[src/rtl/scan_controller.sv]
// -----------------------------------------------------------------------------
// scan_controller
// Four-digit multiplexed display scanner. A prescaler divides clk down to one
// digit slot every CLK_DIV cycles, sel/anode walk ones -> tens -> hundreds ->
// thousands, and newly loaded digits are held in a pending buffer until the
// frame wraps so that a frame never shows a mix of old and new digits.
//
// Optional feature macro: SCAN_LEADING_ZERO_BLANK_EN
//   defined   -> a slot's anode stays high while that digit and every higher
//                digit are zero (the ones slot is always lit)
//   undefined -> all four slots are driven
//
// Start-up behaviour: after reset the anodes stay dark until the first tick.
// That first tick lights slot 0 (anode = 4'b1110) without advancing sel, so
// the visible sequence is 0,1,2,3,0,... with one slot per tick from then on.
// It is not a wrap tick and cannot commit pending data. Re-enabling after a
// pause does not repeat this priming; scanning simply resumes at sel + 1.
// -----------------------------------------------------------------------------
module scan_controller #(
    parameter int CLK_DIV = 50000
) (
    input  logic       clk,
    input  logic       rst,
    input  logic       enable,
    input  logic       load,
    input  logic [3:0] ones_in,
    input  logic [3:0] tens_in,
    input  logic [3:0] hundreds_in,
    input  logic [3:0] thousands_in,
    output logic [3:0] ones,
    output logic [3:0] tens,
    output logic [3:0] hundreds,
    output logic [3:0] thousands,
    output logic [1:0] sel,
    output logic [3:0] anode,
    output logic       frame_done,
    output logic       load_ack
);

    localparam int CW = (CLK_DIV > 2) ? $clog2(CLK_DIV) : 1;
    localparam logic [CW-1:0] COUNT_LAST = CW'(CLK_DIV - 1);

    // prescaler and scan position
    logic [CW-1:0] count_r;
    logic [1:0]    sel_r;
    logic [3:0]    anode_r;
    logic          started_r;

    // displayed and pending digits
    logic [3:0]    ones_r;
    logic [3:0]    tens_r;
    logic [3:0]    hundreds_r;
    logic [3:0]    thousands_r;
    logic [3:0]    pend_ones_r;
    logic [3:0]    pend_tens_r;
    logic [3:0]    pend_hundreds_r;
    logic [3:0]    pend_thousands_r;
    logic          pending_r;

    // pulses
    logic          frame_done_r;
    logic          load_ack_r;

    // combinational decode
    logic          tick_s;
    logic          wrap_s;
    logic          commit_s;
    logic [1:0]    sel_next_s;
    logic [3:0]    blank_s;
    logic [3:0]    anode_next_s;

`ifdef SCAN_LEADING_ZERO_BLANK_EN
    // Slot n is blank when digit n and every digit above it are zero;
    // slot 0 is never blanked so a value of zero still shows "0".
    function automatic logic [3:0] leading_zero_mask(
        input logic [3:0] d_thousands,
        input logic [3:0] d_hundreds,
        input logic [3:0] d_tens
    );
        logic z3;
        logic z2;
        logic z1;
        z3 = (d_thousands == 4'd0);
        z2 = z3 && (d_hundreds == 4'd0);
        z1 = z2 && (d_tens == 4'd0);
        return {z3, z2, z1, 1'b0};
    endfunction
`endif

    // Tick, wrap and commit decode plus next scan position and anode pattern
    always_comb begin
        tick_s     = enable && (count_r == COUNT_LAST);
        wrap_s     = tick_s && started_r && (sel_r == 2'd3);
        commit_s   = wrap_s && pending_r;
        if (started_r) begin
            sel_next_s = sel_r + 2'd1;
        end else begin
            sel_next_s = sel_r;
        end
`ifdef SCAN_LEADING_ZERO_BLANK_EN
        blank_s    = leading_zero_mask(thousands_r, hundreds_r, tens_r);
`else
        blank_s    = 4'b0000;
`endif
        anode_next_s = ~(4'b0001 << sel_next_s) | blank_s;
    end

    // Prescaler: counts enabled cycles, clears on tick and while disabled
    always_ff @(posedge clk or posedge rst) begin
        if (rst) begin
            count_r <= {CW{1'b0}};
        end else if (tick_s) begin
            count_r <= {CW{1'b0}};
        end else if (enable) begin
            count_r <= count_r + {{(CW-1){1'b0}}, 1'b1};
        end else begin
            count_r <= {CW{1'b0}};
        end
    end

    // Scan position and anode drive; anodes go dark while disabled
    always_ff @(posedge clk or posedge rst) begin
        if (rst) begin
            sel_r     <= 2'd0;
            anode_r   <= 4'b1111;
            started_r <= 1'b0;
        end else if (tick_s) begin
            sel_r     <= sel_next_s;
            anode_r   <= anode_next_s;
            started_r <= 1'b1;
        end else if (!enable) begin
            sel_r     <= sel_r;
            anode_r   <= 4'b1111;
            started_r <= started_r;
        end else begin
            sel_r     <= sel_r;
            anode_r   <= anode_r;
            started_r <= started_r;
        end
    end

    // Pending buffer: every load overwrites it; a commit without a new load clears the flag
    always_ff @(posedge clk or posedge rst) begin
        if (rst) begin
            pend_ones_r      <= 4'd0;
            pend_tens_r      <= 4'd0;
            pend_hundreds_r  <= 4'd0;
            pend_thousands_r <= 4'd0;
            pending_r        <= 1'b0;
        end else if (load) begin
            pend_ones_r      <= ones_in;
            pend_tens_r      <= tens_in;
            pend_hundreds_r  <= hundreds_in;
            pend_thousands_r <= thousands_in;
            pending_r        <= 1'b1;
        end else if (commit_s) begin
            pending_r        <= 1'b0;
        end else begin
            pending_r        <= pending_r;
        end
    end

    // Displayed digits change only on a committing wrap tick
    always_ff @(posedge clk or posedge rst) begin
        if (rst) begin
            ones_r      <= 4'd0;
            tens_r      <= 4'd0;
            hundreds_r  <= 4'd0;
            thousands_r <= 4'd0;
        end else if (commit_s) begin
            ones_r      <= pend_ones_r;
            tens_r      <= pend_tens_r;
            hundreds_r  <= pend_hundreds_r;
            thousands_r <= pend_thousands_r;
        end else begin
            ones_r      <= ones_r;
            tens_r      <= tens_r;
            hundreds_r  <= hundreds_r;
            thousands_r <= thousands_r;
        end
    end

    // One-cycle status pulses following a wrap tick and a commit
    always_ff @(posedge clk or posedge rst) begin
        if (rst) begin
            frame_done_r <= 1'b0;
            load_ack_r   <= 1'b0;
        end else begin
            frame_done_r <= wrap_s;
            load_ack_r   <= commit_s;
        end
    end

    assign ones       = ones_r;
    assign tens       = tens_r;
    assign hundreds   = hundreds_r;
    assign thousands  = thousands_r;
    assign sel        = sel_r;
    assign anode      = anode_r;
    assign frame_done = frame_done_r;
    assign load_ack   = load_ack_r;

endmodule

[config.mk]
export PLATFORM = asap7
export DESIGN_NAME = scan_controller
export DESIGN_NICKNAME = d
export VERILOG_FILES = /design/src/rtl/scan_controller.sv
export SDC_FILE = /design/constraint.sdc
export NUM_CORES = 1
export LEC_CHECK = 0
export BUFFER_PORTS_ARGS = -buffer_cell BUFx2_ASAP7_75t_R
export CELL_PAD_IN_SITES_DETAIL_PLACEMENT = 0
export CELL_PAD_IN_SITES_GLOBAL_PLACEMENT = 1
export CORE_ASPECT_RATIO = 0.7
export CORE_UTILIZATION = 50
export CORNER = TC
export DETAILED_ROUTE_END_ITERATION = 8
export PLACE_DENSITY_LB_ADDON = 0.1
export SETUP_SLACK_MARGIN = 30.0
export SLEW_MARGIN = 5
export SYNTH_ARGS = -nofsm -noshare
export SYNTH_HDL_FRONTEND = slang
export SYNTH_SLANG_ARGS = --single-unit
[constraint.sdc]
# times in ps, capacitances in fF
create_clock -name clk -period 850 [get_ports clk]
set_input_delay 42.5 -clock clk [delete_from_list [all_inputs] [get_ports clk]]
set_output_delay 42.5 -clock clk [all_outputs]
set_load 3 [all_outputs]
[asap7_excerpts/config.mk]
# Some lines of asap7/config.mk
# The design's config.mk overrides what is set with ?=.
export DONT_USE_CELLS          = *x1p*_ASAP7* *xp*_ASAP7*
export DONT_USE_CELLS          += SDF* ICG*
export MIN_ROUTING_LAYER       ?= M2
export MIN_CLK_ROUTING_LAYER   ?= M4
export MAX_ROUTING_LAYER       ?= M7
[asap7_excerpts/tech.lef]
# Some lines of asap7/lef/asap7_tech_1x_201209.lef
LAYER M2
  TYPE ROUTING ;
  DIRECTION HORIZONTAL ;
  WIDTH 0.018 ;
  PITCH 0.045 0.036 ;
END M2
LAYER M3
  TYPE ROUTING ;
  DIRECTION VERTICAL ;
  PITCH 0.036 ;
  WIDTH 0.018 ;
END M3
LAYER M4
  TYPE ROUTING ;
  DIRECTION HORIZONTAL ;
  PITCH 0.048 ;
  WIDTH 0.024 ;
END M4
LAYER M5
  TYPE ROUTING ;
  DIRECTION VERTICAL ;
  PITCH 0.048 ;
  WIDTH 0.024 ;
END M5
LAYER M6
  TYPE ROUTING ;
  DIRECTION HORIZONTAL ;
  PITCH 0.064 ;
  WIDTH 0.032 ;
END M6
LAYER M7
  TYPE ROUTING ;
  DIRECTION VERTICAL ;
  PITCH 0.064 ;
  WIDTH 0.032 ;
  TYPE ROUTING ;
  DIRECTION VERTICAL ;
END M7
# Some lines of asap7/lef/asap7sc7p5t_28_R_1x_220121a.lef
SITE asap7sc7p5t
  CLASS CORE ;
  SIZE 0.054 BY 0.270 ;
END asap7sc7p5t
[asap7_excerpts/setRC.tcl]
# Some lines of asap7/setRC.tcl
# kohm/um and fF/um, for estimates until the routed wires are extracted.
set_layer_rc -layer M2 -resistance 4.62311E-02 -capacitance 1.84542E-01
set_layer_rc -layer M3 -resistance 3.63251E-02 -capacitance 1.53955E-01
set_layer_rc -layer M4 -resistance 2.03083E-02 -capacitance 1.89434E-01
set_layer_rc -layer M5 -resistance 1.93005E-02 -capacitance 1.71593E-01
set_layer_rc -layer M6 -resistance 1.18619E-02 -capacitance 1.76146E-01
set_layer_rc -layer M7 -resistance 1.25311E-02 -capacitance 1.47030E-01
set_wire_rc -signal -resistance 3.23151E-02 -capacitance 1.73323E-01
set_wire_rc -clock -resistance 5.13971E-02 -capacitance 1.44549E-01
[asap7_excerpts/cells.lib]
/* An excerpt, not the whole library; the values are those that the flow read. Cells: for some kinds
   of gate, the type with the most total area after synthesis of the first run. Some cells of the
   worst setup path after layout of the first run are included. Some of that path's arcs have their
   delay table, in full. Units and nominal conditions, the same in each file, are given once.
   Everything else is left out. */
/* asap7/lib/NLDM/asap7sc7p5t_INVBUF_RVT_TT_nldm_220122.lib.gz */
library (asap7sc7p5t_INVBUF_RVT_TT_nldm_211120) {
  delay_model : table_lookup;
  capacitive_load_unit (1,ff);
  leakage_power_unit : "1pW";
  time_unit : "1ps";
  voltage_unit : "1V";
  input_threshold_pct_fall : 50;
  input_threshold_pct_rise : 50;
  nom_temperature : 25;
  nom_voltage : 0.7;
  output_threshold_pct_fall : 50;
  output_threshold_pct_rise : 50;
  slew_lower_threshold_pct_fall : 10;
  slew_lower_threshold_pct_rise : 10;
  slew_upper_threshold_pct_fall : 90;
  slew_upper_threshold_pct_rise : 90;
  operating_conditions (PVT_0P7V_25C) {
    process : 1;
    temperature : 25;
    voltage : 0.7;
  }
  cell (INVx1_ASAP7_75t_R) {
    area : 0.04374;
    leakage_power () {
      value : 51.1588;
    }
    pin (Y) {
      direction : output;
      function : "!A";
      max_capacitance : 46.08;
    }
    pin (A) {
      direction : input;
      capacitance : 0.619928;
      rise_capacitance : 0.619928;
      fall_capacitance : 0.619647;
    }
  }
}
/* asap7/lib/NLDM/asap7sc7p5t_OA_RVT_TT_nldm_211120.lib.gz */
library (asap7sc7p5t_OA_RVT_TT_nldm_211120) {
  cell (OA21x2_ASAP7_75t_R) {
    area : 0.10206;
    leakage_power () {
      value : 177.822;
    }
    pin (Y) {
      direction : output;
      function : "(A1 * B) + (A2 * B)";
      max_capacitance : 92.16;
    }
    pin (A1) {
      direction : input;
      capacitance : 0.554684;
      rise_capacitance : 0.547145;
      fall_capacitance : 0.554684;
    }
    pin (A2) {
      direction : input;
      capacitance : 0.584891;
      rise_capacitance : 0.583924;
      fall_capacitance : 0.584891;
    }
    pin (B) {
      direction : input;
      capacitance : 0.572654;
      rise_capacitance : 0.572654;
      fall_capacitance : 0.565111;
    }
  }
}
/* asap7/lib/NLDM/asap7sc7p5t_SEQ_RVT_TT_nldm_220123.lib */
library (asap7sc7p5t_SEQ_RVT_TT_nldm_220123) {
  lu_table_template (delay_template_7x7) {
    variable_1 : input_net_transition;
    variable_2 : total_output_net_capacitance;
  }
  cell (DFFASRHQNx1_ASAP7_75t_R) {
    area : 0.37908;
    leakage_power () {
      value : 288.555;
    }
    pin (QN) {
      direction : output;
      function : "IQN";
      max_capacitance : 46.08;
      timing () {
        related_pin : "CLK";
        timing_sense : non_unate;
        timing_type : rising_edge;
        cell_fall (delay_template_7x7) {
          index_1 ("5, 10, 20, 40, 80, 160, 320");
          index_2 ("0.72, 1.44, 2.88, 5.76, 11.52, 23.04, 46.08");
          values ( \
            "52.3163, 58.133, 67.2161, 80.6453, 102.26, 141.037, 216.121", \
            "54.0278, 59.8579, 68.9454, 82.3745, 103.994, 142.767, 217.848", \
            "57.3852, 63.2169, 72.3062, 85.7377, 107.359, 146.133, 221.215", \
            "63.0432, 68.8819, 77.9739, 91.4094, 113.046, 151.79, 226.828", \
            "71.2421, 77.1001, 86.1947, 99.6339, 121.274, 160.028, 235.072", \
            "82.509, 88.3227, 97.4044, 110.844, 132.466, 171.227, 246.26", \
            "97.6352, 103.419, 112.47, 125.896, 147.549, 186.348, 261.403" \
          );
        }
      }
    }
    pin (CLK) {
      direction : input;
      capacitance : 0.462899;
      rise_capacitance : 0.462899;
      fall_capacitance : 0.461096;
    }
    pin (D) {
      direction : input;
      capacitance : 0.561679;
      rise_capacitance : 0.561679;
      fall_capacitance : 0.558755;
    }
    pin (RESETN) {
      direction : input;
      capacitance : 0.73979;
      rise_capacitance : 0.73979;
      fall_capacitance : 0.737324;
    }
    pin (SETN) {
      direction : input;
      capacitance : 1.07945;
      rise_capacitance : 1.07724;
      fall_capacitance : 1.07945;
    }
    ff (IQN,IQNN) {
      clear : "!SETN";
      clocked_on : "CLK";
      next_state : "!D";
      preset : "!RESETN";
    }
  }
}
/* asap7/lib/NLDM/asap7sc7p5t_SIMPLE_RVT_TT_nldm_211120.lib.gz */
library (asap7sc7p5t_SIMPLE_RVT_TT_nldm_211120) {
  lu_table_template (delay_template_7x7_x1) {
    variable_1 : input_net_transition;
    variable_2 : total_output_net_capacitance;
  }
  cell (NAND2x1_ASAP7_75t_R) {
    area : 0.08748;
    leakage_power () {
      value : 91.2355;
    }
    pin (Y) {
      direction : output;
      function : "(!A) + (!B)";
      max_capacitance : 46.08;
    }
    pin (A) {
      direction : input;
      capacitance : 0.990183;
      rise_capacitance : 0.990183;
      fall_capacitance : 0.953971;
    }
    pin (B) {
      direction : input;
      capacitance : 0.990331;
      rise_capacitance : 0.988843;
      fall_capacitance : 0.990331;
    }
  }
  cell (NOR3x2_ASAP7_75t_R) {
    area : 0.2916;
    pin (Y) {
      direction : output;
      function : "(!A * !B * !C)";
      max_capacitance : 92.16;
      timing () {
        related_pin : "C";
        timing_sense : negative_unate;
        timing_type : combinational;
        cell_rise (delay_template_7x7_x1) {
          index_1 ("5, 10, 20, 40, 80, 160, 320");
          index_2 ("1.44, 2.88, 5.76, 11.52, 23.04, 46.08, 92.16");
          values ( \
            "12.25, 15.1724, 20.9265, 32.3426, 55.1275, 100.612, 191.582", \
            "13.7097, 16.6431, 22.4165, 33.8504, 56.6273, 102.135, 193.109", \
            "15.9975, 19.035, 24.8371, 36.2898, 59.1034, 104.605, 195.559", \
            "19.0341, 22.4728, 28.8302, 40.5325, 63.308, 108.853, 199.869", \
            "22.8087, 26.9339, 34.3221, 47.3751, 71.1116, 116.78, 207.833", \
            "26.4453, 31.983, 41.2857, 57.0135, 84.0632, 131.96, 223.193", \
            "28.2067, 35.9803, 48.9857, 69.3658, 102.296, 157.346, 253.647" \
          );
        }
      }
    }
    pin (A) {
      direction : input;
      capacitance : 2.66285;
      rise_capacitance : 2.66285;
      fall_capacitance : 2.65501;
    }
    pin (B) {
      direction : input;
      capacitance : 2.60414;
      rise_capacitance : 2.50222;
      fall_capacitance : 2.60414;
    }
    pin (C) {
      direction : input;
      capacitance : 2.40228;
      rise_capacitance : 2.28919;
      fall_capacitance : 2.40228;
    }
  }
  cell (OR4x1_ASAP7_75t_R) {
    area : 0.10206;
    leakage_power () {
      value : 88.8269;
    }
    pin (Y) {
      direction : output;
      function : "(A) + (B) + (C) + (D)";
      max_capacitance : 46.08;
    }
    pin (A) {
      direction : input;
      capacitance : 0.596175;
      rise_capacitance : 0.596175;
      fall_capacitance : 0.592498;
    }
    pin (B) {
      direction : input;
      capacitance : 0.551855;
      rise_capacitance : 0.541074;
      fall_capacitance : 0.551855;
    }
    pin (C) {
      direction : input;
      capacitance : 0.547777;
      rise_capacitance : 0.537029;
      fall_capacitance : 0.547777;
    }
    pin (D) {
      direction : input;
      capacitance : 0.567232;
      rise_capacitance : 0.554792;
      fall_capacitance : 0.567232;
    }
  }
  cell (OR4x2_ASAP7_75t_R) {
    area : 0.11664;
    pin (Y) {
      direction : output;
      function : "(A) + (B) + (C) + (D)";
      max_capacitance : 92.16;
      timing () {
        related_pin : "D";
        timing_sense : positive_unate;
        timing_type : combinational;
        cell_fall (delay_template_7x7_x1) {
          index_1 ("5, 10, 20, 40, 80, 160, 320");
          index_2 ("1.44, 2.88, 5.76, 11.52, 23.04, 46.08, 92.16");
          values ( \
            "45.4296, 50.1401, 57.5439, 69.523, 90.2096, 128.554, 203.711", \
            "46.4845, 51.2015, 58.6112, 70.5957, 91.2721, 129.644, 204.758", \
            "48.3462, 53.0483, 60.4721, 72.4576, 93.1224, 131.505, 206.642", \
            "51.7087, 56.423, 63.8221, 75.8434, 96.5163, 134.886, 210.027", \
            "57.3003, 62.1038, 69.6292, 81.6375, 102.422, 140.747, 215.881", \
            "65.2709, 70.2597, 78.069, 90.4628, 111.522, 150.211, 225.392", \
            "78.0544, 83.3712, 91.613, 104.494, 126.104, 165.046, 240.467" \
          );
        }
      }
    }
    pin (A) {
      direction : input;
      capacitance : 0.594252;
      rise_capacitance : 0.594252;
      fall_capacitance : 0.593237;
    }
    pin (B) {
      direction : input;
      capacitance : 0.551577;
      rise_capacitance : 0.539858;
      fall_capacitance : 0.551577;
    }
    pin (C) {
      direction : input;
      capacitance : 0.548324;
      rise_capacitance : 0.536945;
      fall_capacitance : 0.548324;
    }
    pin (D) {
      direction : input;
      capacitance : 0.565738;
      rise_capacitance : 0.553435;
      fall_capacitance : 0.565738;
    }
  }
}
Cells and area after synthesis of the first run, for the excerpt's cell types
cells by type
  cell              count  area (µm²)
  DFFASRHQNx1       58     21.987
  OA21x2            34     3.470
  INVx1             63     2.756
  NAND2x1           28     2.449
  OR4x1             21     2.143
  NOR3x2            1      0.292
  OR4x2             2      0.233
  other types (21)  77     7.888
  all cells         284    41.218

Cell delays on the worst setup path of the routed design of the first run
Extracted parasitics: loads include the wires, and delays are computed at the effective capacitance, not at the whole load.

start of the path
  kind = register -> register
  launch clock arrival = 60.6 ps

arc by arc
  cell         arc        edge in and out  input wire delay (ps)  input transition (ps)  fanout  output load (fF)  cell delay (ps)  output arrival (ps)
  DFFASRHQNx1  CLK -> QN  rise -> fall     0.0                    20.7                   6       4.50              79.9             140.5
  OR4x2        D -> Y     fall -> fall     0.4                    51.1                   4       2.93              58.1             199.0
  OR5x2        C -> Y     fall -> fall     0.2                    23.1                   23      19.63             96.8             296.0
  NOR3x2       C -> Y     fall -> rise     3.7                    89.6                   16      11.90             48.6             348.3
  OA21x2       A2 -> Y    rise -> rise     1.6                    95.0                   1       0.66              37.2             387.2

end of the path
  arrival time = 387.2 ps
  data required time = 893.2 ps
  path slack = 506.0 ps

==> impl_metrics.yaml, run 1 <==
setup_path:
  max_stage_delay_ps: 97
  ff2ff_path_depth: 4
  critical_path_arrival_ps: 387
  crit_chain: "OR4x2 > OR5x2 > NOR3x2 > OA21x2"
  required_ps: 893
  r2r_slack_ps: 506
  crit_type: "reg2reg"
  worstReg2RegEnd: "ones[0]"
  worstPathMaxFanout: 23
  r2r-start: "count_r[0]"
  startpoint_type: "flop"
  cp_slowest_cell: "OR5x2"
  cp-end-kind: "flop"
die:
  die_h_um: 9.60
  dieWidth_um: 12.9
  core_area_um2: 78.7
  top_level_ports: 44
  initial_core_util: 0.524
  row_count: 27
  dieArea_um2: 123
route:
  wl_m2_um: 309
  wl_um: 694
  final_antenna_net_count: 0
  drt-vias-per-instance: 6.30
  drcViolationCount: 0
  dr_total_vias: 2753
  wl_m4_um: 77
  dr_wl_m3_um: 280
  drt_iter0_markers: 94
  drtPass1Iterations: 3
  wire_per_inst_um: 1.59
  routed.top_layer: "M5"
global_routing:
  grt_max_degree: 59
  grt_pass1_vias: 2407
  grt_pass1_wl_um: 1130
  grtUsageTotal: 0.0733
  grt_overflow: 0
synthesis:
  yosysWarningCount: 1
  yosys-top-cells-count: "63 x INVx1, 58 x DFFASRHQNx1, 34 x OA21x2, 28 x NAND2x1, 21 x OR4x1"
  synth_top_cell_area_share: 0.533
  synth_top_cell_by_area: "DFFASRHQNx1"
  yosysMostFrequentCell: "INVx1"
  synth_area_um2: 41.2
  synth_area_leaders: "DFFASRHQNx1 53%, OA21x2 8.4%, INVx1 6.7%, NAND2x1 5.9%, OR4x1 5.2%"
  avgSynthCellArea_um2: 0.145
  synthFlopType: "DFFASRHQNx1"
  synthArstFlopShare: 1.00
  syn_inst: 284
  yosysSeqAreaShare: 0.533
  synth_cell_type_count: 28
  ys_ff_latch: 58
worst_hold_path:
  min_from: "thousands_in[0]"
  min_to: "pend_thousands_r[0]"
  holdPathStages: 4
  hp-class: "in2reg"
power_and_ir_drop:
  vdd_ir_drop_max_v: 0.00134
  power.leakage_nw: 31.5
  powerDensity_mw_per_mm2: 3070
  p_total_uw: 150
cts:
  postCtsSetupBuffers: 0
  cts.sinks: 58
  cts_resized: 0
  clkTransAtPathRegs_ps: 22
  cts_tree: "done"
  cts_hold_buf: 0
  cts_buffers: 9
  cts.path.max_buffers: 2
  clockRootBuffer: "BUFx4"
  htreeDepth: 3
  clk_latency_ps: 61
final_layout:
  layout.cells.non_filler: 437
  area_growth_syn_to_layout_pct: 18.6
  drive_gt1_frac: 0.298
  antenna_cells: 0
  final_util: 0.621
  nNetsFinal: 398
sta:
  relSlewSlack: 0.188
  min_period_over_period: 0.405
  fin_crit_ps: 344
  final-max-slew-violation-count: 0
  setup-tns-final_ps: 0
  worst_clock_skew_ps: 3.76
  finalSetupViolCount: 0
  finalHoldViolations: 0
  worst_pin_slew_ps: 260
  fmax_mhz: 2910
  holdWs_ps: 8.20
  grt_setup_unrepaired: "no"
placement:
  place_congestion: 0.538
  dp.cells: 421
  portBuffers: 43
  dp_hpwl_um: 473
status:
  status: "finished clean"
flow_run:
  max-cap-violations: 0
## critical path, delay by kind of cell (launching register included)
| kind | cells | cell delay (ps) |
|---|---|---|
| AND/OR/NAND/NOR | 3 | 203 |
| flip-flops | 1 | 80 |
| AO/OA/AOI/OAI | 1 | 37 |
## worst max-delay path by stage
stage	slack, ps	cells past startpoint	from	to
6_report	506	4	count_r[0]	ones[0]
5_1_grt	496	4	count_r[12]	thousands[1]
4_1_cts	507	4	count_r[0]	thousands[2]
3_5_place_dp	491	5	enable	thousands[3]
3_3_place_gp	493	5	enable	ones[3]
2_1_floorplan	550	5	count_r[0]	sel[0]
## sequential cells by signal, summed over array words and instances (netlist names)
signal            flops
ones                  4
pend_ones_r           4
anode                 4
load_ack              1
pend_hundreds_r       4
pend_thousands_r      4
started_r             1
thousands             4
sel                   2
count_r              16
hundreds              4
pending_r             1
frame_done            1
tens                  4
pend_tens_r           4
## power by group
part           internal (mW)  switching [mW]  total (mW)
Clock                 0.0361          0.0323      0.0685
Combinational        0.00733          0.0113      0.0187
Sequential            0.0614         0.00172      0.0631
## placed cells by master, fill, tap and decap left out
cell type / count
AND2x2: 3
AND3x1: 6
AND4x1: 5
AO21x1: 1
AOI211x1: 1
AOI21x1: 2
BUFx10: 3
BUFx2: 43
BUFx4: 9
DFFASRHQNx1: 58
INVx1: 62
INVx2: 1
INVx3: 1
INVx4: 1
INVx5: 2
NAND2x1: 28
NOR2x1: 2
NOR3x2: 1
OA211x2: 3
OA21x2: 34
OAI21x1: 8
OR2x2: 4
OR3x1: 11
OR4x1: 21
OR4x2: 2
OR5x1: 5
OR5x2: 2
TIEHIx1: 58
XNOR2x1: 1
XNOR2x2: 3
XOR2x2: 2
## through the flow
step / cell area (um^2) / setup slack, ps
5_1_grt: 48.9 / 496
6_report: 48.9 / 506
3_5_place_dp: 47.0 / 491
2_1_floorplan: 43.7 / 550
3_3_place_gp: 47.0 / 493
4_1_cts: 48.9 / 507
## cell families (layout without fill, tap and decap cells)
family / Yosys count / count (layout) / share of synthesized area
flip-flops: 58 / 58 / 0.533
XOR/XNOR: 6 / 6 / 0.0237
other: 1 / 58 / 0.00106
buffers and inverters: 80 / 122 / 0.102
AND/OR/NAND/NOR: 90 / 90 / 0.212
AO/OA/AOI/OAI: 49 / 49 / 0.127
## per-layer routing
metal,vias to the layer above,GRT usage
M1,1050,-
M2,1505,0.188
M3,166,0.114
M4,32,0.0389
M5,0,0.0248
M6,0,0
M7,-,0
## cell type report
type / count / area (um^2)
Clock buffer: 12 / 1.53
Clock inverter: 4 / 0.365
Fill cell: 440 / 29.9
Inverter: 63 / 2.77
Multi-Input combinational cell: 145 / 15.0
Sequential cell: 58 / 22.0
Tap cell: 54 / 1.57
Tie cell: 58 / 2.54
Timing Repair Buffer: 43 / 3.13
(Power assumes the default switching activity.)
==> run 2: changes to the inputs <==
CORE_UTILIZATION = 42   (was 50)
clock period = 310 ps   (was 850 ps; I/O delays follow)
==> run 2 against run 1 <==
Against the previous run: clock-buffer cell count grew 3; clock skew grew 0.17 ps; setup slack got worse by 480 ps; fmax is 20% higher; register-to-register slack worse by 480 ps; final area is 12% higher.
==> impl_metrics.yaml, run 2 (synthesis results as in run 1) <==
global_routing:
  grt_pass1_vias: 2815
  grt.m2_usage: 0.174
  grt_max_degree: 45
  grt_overflow: 0
  grtUsageTotal: 0.0716
  grtUsagem3: 0.123
  busiest_layer: "M2"
  grt_pass1_wl_um: 1310
  grtUsagem4: 0.0304
flow_run:
  max-cap-violations: 0
route:
  drcViolationCount: 0
  drt_iter0_markers: 95
  drt-vias-per-instance: 5.94
  drtPass1Iterations: 4
  wire_per_inst_um: 1.57
  final_antenna_net_count: 0
  dr_total_vias: 3007
  wl_um: 792
sta:
  fmax_mhz: 3490
  worst_clock_skew_ps: 3.92
  min_period_over_period: 0.924
  final-max-slew-violation-count: 0
  grt_setup_unrepaired: "yes"
  finalHoldViolations: 0
  relSlewSlack: 0.541
  setup-tns-final_ps: 0
  worst_pin_slew_ps: 147
  finalSetupViolCount: 0
  fin_crit_ps: 287
die:
  dieArea_um2: 142
  initial_core_util: 0.432
  top_level_ports: 44
  core_area_um2: 95.4
  die_h_um: 10.3
  dieWidth_um: 13.8
  row_count: 30
placement:
  place_congestion: 0.549
  dp_hpwl_um: 540
  dp.cells: 445
  portBuffers: 43
final_layout:
  layout_commonest_cell: "BUFx2"
  layout.cells.non_filler: 506
  final_util: 0.574
  area_growth_syn_to_layout_pct: 32.7
  nNetsFinal: 462
  antenna_cells: 0
  top_register: "count_r"
  final_cell_mix: "75 x BUFx2, 62 x INVx1, 58 x DFFASRHQNx1, 58 x TIEHIx1, 34 x OA21x2"
  drive_gt1_frac: 0.401
  largest_reg_flops: 16
setup_path:
  cp-end-kind: "flop"
  required_ps: 354
  startpoint_type: "flop"
  crit_start: "count_r[3]"
  r2r-start: "count_r[3]"
  critical_path_arrival_ps: 331
  crit_chain: "OR4x2 > OR5x2 > OR4x2 > XNOR2x2"
  max_stage_delay_ps: 77
  crit_family: "simple AND/OR/NAND/NOR gates"
  cp_slowest_cell: "OR5x2"
  crit_type: "reg2reg"
  worstPathMaxFanout: 7
  worst_path_most_repeated_cell: "OR4x2"
  critPathBufInv: 0
cts:
  cts_tree: "done"
  htreeDepth: 3
  clk_latency_ps: 61
  cts.sinks: 58
  cts_buffers: 9
  clockRootBuffer: "BUFx4"
  cts.path.max_buffers: 2
  clkTransAtPathRegs_ps: 19
status:
  status: "finished clean"
worst_hold_path:
  hp-class: "in2reg"
  min_from: "thousands_in[0]"
power_and_ir_drop:
  power.leakage_nw: 41.4
  vdd_ir_drop_max_v: 0.00195
  powerDensity_mw_per_mm2: 7830
==> run 2: changes by cell type in the layout (fill, tap and decap cells not counted) <==
| cell | change |
|---|---|
| BUFx2 | +32 |
| BUFx3 | +26 |
| BUFx4f | +1 |
| BUFx6f | +6 |
| BUFx8 | +2 |
| INVx3 | -1 |
| INVx4 | -1 |
| INVx5 | -2 |
| NOR2x1 | -1 |
| NOR2x2 | +1 |
| OR3x1 | -1 |
| OR3x2 | +1 |
==> run 2: worst paths after layout <==
check | end | slack (ps) | depth (start not counted)
min in group asynchronous | anode[3] | 8 | 5
setup reg to reg | sel[1] | 23 | 4
hold reg to reg | count_r[13] | 66 | 1
setup / recovery | sel[1] | 23 | 4
hold / removal | pend_thousands_r[0] | 2 | 5
max in group asynchronous | tens[2] | 205 | 6
==> run 2: power by group <==
group,internal (mW),switching (mW),total [mW],leakage [nW]
Clock,0.117,0.0775,0.194,2.54
Combinational,0.0275,0.0342,0.0617,29.1
Sequential,0.169,0.00374,0.172,9.75
Total,0.313,0.115,0.428,41.4
==> run 2: what timing repair did <==
action | in CTS | in global routing
setup endpoints to repair | 28 | 30
hold buffers | 30 | 1
setup buffers | 8 | 4
gates resized for setup | 8 | 3
endpoints found under the hold margin | 30 | 1
pin swaps | 13 | 6
cloned | 2 | 1
==> run 2: worst register-to-register path, stage delays in order (launching register included) <==
cell and delay (ps):
DFFASRHQNx1 62, OR4x2 50, OR5x2 77, OR4x2 52
XNOR2x2 29
==> run 2: per-stage QoR <==
stage | worst slack (ps) | cell area (um^2) | total power, mW | hold WS [ps]
after global routing | 16.4 | 54.7 | 0.441 | 0.206
after floorplan | 11.0 | 43.8 | 0.218 | 31.2
after CTS | 22.2 | 54.1 | 0.431 | 0.0128
final | 23.4 | 54.7 | 0.428 | 2.23
after detailed placement | 15.2 | 48.8 | 0.231 | 33.6
after global placement | 18.0 | 48.8 | 0.231 | 33.5
==> run 2: area by class of cell <==
cell class	instances	area, um^2
tap	60	1.75
fill	538	40.6
tie	58	2.54
timing repair buffer	107	8.66
inverter	63	2.77
clock buffer	15	1.95
sequential	58	22.0
multi-input combinational	145	15.0
==> run 2: metal layers <==
metal	up-vias	routed length [um]
M1	1176	-
M2	1637	348
M3	162	342
M4	32	69
M5	0	32
M6	0	0
M7	-	0
==> run 3: changes to the inputs <==
SETUP_SLACK_MARGIN = 5.0   (was 30.0)
==> run 3 against run 2 <==
Against the previous run: register-to-register slack lost 11 ps; critical path depth grew 1; sequential share of layout area rose by 1.5 points; die area unchanged; sequential power about the same; clock-buffer cell count up 1; clock power down 2%; worst hold slack got worse by 0.90 ps; first-iteration DRC count shrank 7.4%; fmax down 3.8%; power down 1.1%; setup slack lost 11 ps; critical endpoint is now ones[2]; largest cell class unchanged.
==> impl_metrics.yaml, run 3 (synthesis results as in run 1) <==
flow_run:
  max-cap-violations: 0
worst_hold_path:
  holdPathStages: 5
  min_from: "ones_in[1]"
  min_to: "pend_ones_r[1]"
  hp-class: "in2reg"
route:
  wire_per_inst_um: 1.56
  dr_total_vias: 2928
  drt-vias-per-instance: 5.99
  drcViolationCount: 0
  drtPass1Iterations: 3
  final_antenna_net_count: 0
  wl_um: 762
  drt_iter0_markers: 88
sta:
  grt_setup_unrepaired: "no"
  fmax_mhz: 3360
  final-max-slew-violation-count: 0
  fin_crit_ps: 298
  min_period_over_period: 0.961
  worst_clock_skew_ps: 3.96
  setup-tns-final_ps: 0
  finalSetupViolCount: 0
  worst_pin_slew_ps: 142
  finalHoldViolations: 0
  relSlewSlack: 0.556
final_layout:
  area_growth_syn_to_layout_pct: 28.0
  design_area_um2: 52.8
  nNetsFinal: 444
  final_cell_mix: "76 x BUFx2, 62 x INVx1, 58 x DFFASRHQNx1, 58 x TIEHIx1, 34 x OA21x2"
  largest_reg_flops: 16
  top_register: "count_r"
  layout.cells.non_filler: 489
  antenna_cells: 0
  drive_gt1_frac: 0.373
  layout_commonest_cell: "BUFx2"
placement:
  dpl_cell_area_um2: 48.6
  place_congestion: 0.523
  portBuffers: 43
  dp_hpwl_um: 537
  dp.cells: 443
setup_path:
  worstReg2RegEnd: "ones[2]"
  ff2ff_path_depth: 5
  cp_slowest_cell: "OR5x2"
  crit_chain: "OR4x2 > OR5x2 > BUFx6f > OR4x1 > OA21x2"
  max_stage_delay_ps: 74
  worstPathMaxFanout: 13
  required_ps: 365
  r2r-start: "count_r[3]"
  critPathBufInv: 1
  critical_path_depth: 5
  crit_type: "reg2reg"
  cp-end-kind: "flop"
  r2r_slack_ps: 12
  startpoint_type: "flop"
  critical_path_arrival_ps: 353
  crit_family: "simple AND/OR/NAND/NOR gates"
die:
  top_level_ports: 44
  initial_core_util: 0.432
  row_count: 30
  dieArea_um2: 142
  core_area_um2: 95.4
  dieWidth_um: 13.8
  die_h_um: 10.3
global_routing:
  grt_pass1_vias: 2736
  grt_max_degree: 34
  grt_pass1_wl_um: 1280
  grt_overflow: 0
  grtUsageTotal: 0.0704
cts:
  cts_buffers: 9
  htreeDepth: 3
  clockRootBuffer: "BUFx4"
  clk_latency_ps: 61
  cts.path.max_buffers: 2
  cts_tree: "done"
  postCtsSetupBuffers: 0
  clkTransAtPathRegs_ps: 20
  cts.sinks: 58
power_and_ir_drop:
  vdd_ir_drop_max_v: 0.00284
  powerDensity_mw_per_mm2: 8020
  power.leakage_nw: 36.8
status:
  status: "finished clean"
[run 3: cell count changes in the layout (fill, tap and decap cells not counted), sizes merged]
cell | before | now
BUF | 122 | 105
[run 3: power breakdown]
| part | total [mW] | switching (mW) | internal (mW) |
|---|---|---|---|
| sequential | 0.172 | 0.00390 | 0.169 |
| combinational | 0.0608 | 0.0341 | 0.0267 |
| clock | 0.190 | 0.0780 | 0.112 |
| total | 0.423 | 0.116 | 0.307 |
[run 3: how the worst max path moves through the flow]
stage	startpoint	to
after CTS	count_r[3]	tens[1]
after global routing	count_r[3]	anode[0]
after floorplan	count_r[0]	sel[0]
final	count_r[3]	ones[2]
after global placement	count_r[3]	ones[0]
after detailed placement	count_r[2]	count_r[9]
[run 3: layout make-up]
cell class / instances / area (um^2)
Fill cell: 536 / 42.6
Sequential cell: 58 / 22.0
Multi-Input combinational cell: 145 / 15.0
Timing Repair Buffer: 89 / 6.84
Inverter: 63 / 2.77
Tie cell: 58 / 2.54
Clock buffer: 16 / 1.92
Tap cell: 60 / 1.75
[run 3: per-stage QoR]
| stage | power (mW) | hold WS [ps] | setup WS (ps) | utilization |
|---|---|---|---|---|
| 6_report | 0.423 | 1.33 | 11.9 | 0.554 |
| 4_1_cts | 0.427 | 0.262 | 10.4 | 0.553 |
| 5_1_grt | 0.438 | 0.434 | 6.36 | 0.554 |
| 2_1_floorplan | 0.218 | 31.2 | 10.4 | - |
| 3_3_place_gp | 0.231 | 48.9 | 17.8 | 0.510 |
| 3_5_place_dp | 0.231 | 49.2 | 13.8 | 0.510 |
[run 3: tightest hold or removal path: stages]
cell and delay [ps]:
BUFx2 15, BUFx2 17, INVx1 7, NAND2x1 7, OA21x2 15
[run 3: metal layers]
metal,vias up,wire [um],GRT usage
M1,1142,-,-
M5,0,25,0.0227
M2,1622,348,0.179
M6,0,0,0
M4,27,73,0.0401
M3,137,315,0.110
M7,-,0,0
[run 3: what timing repair did]
item | in CTS | in global routing
resized for setup | 0 | 2
endpoints found under the setup margin | 0 | 11
endpoints found under the hold margin | 42 | 0
hold buffers | 30 | 0
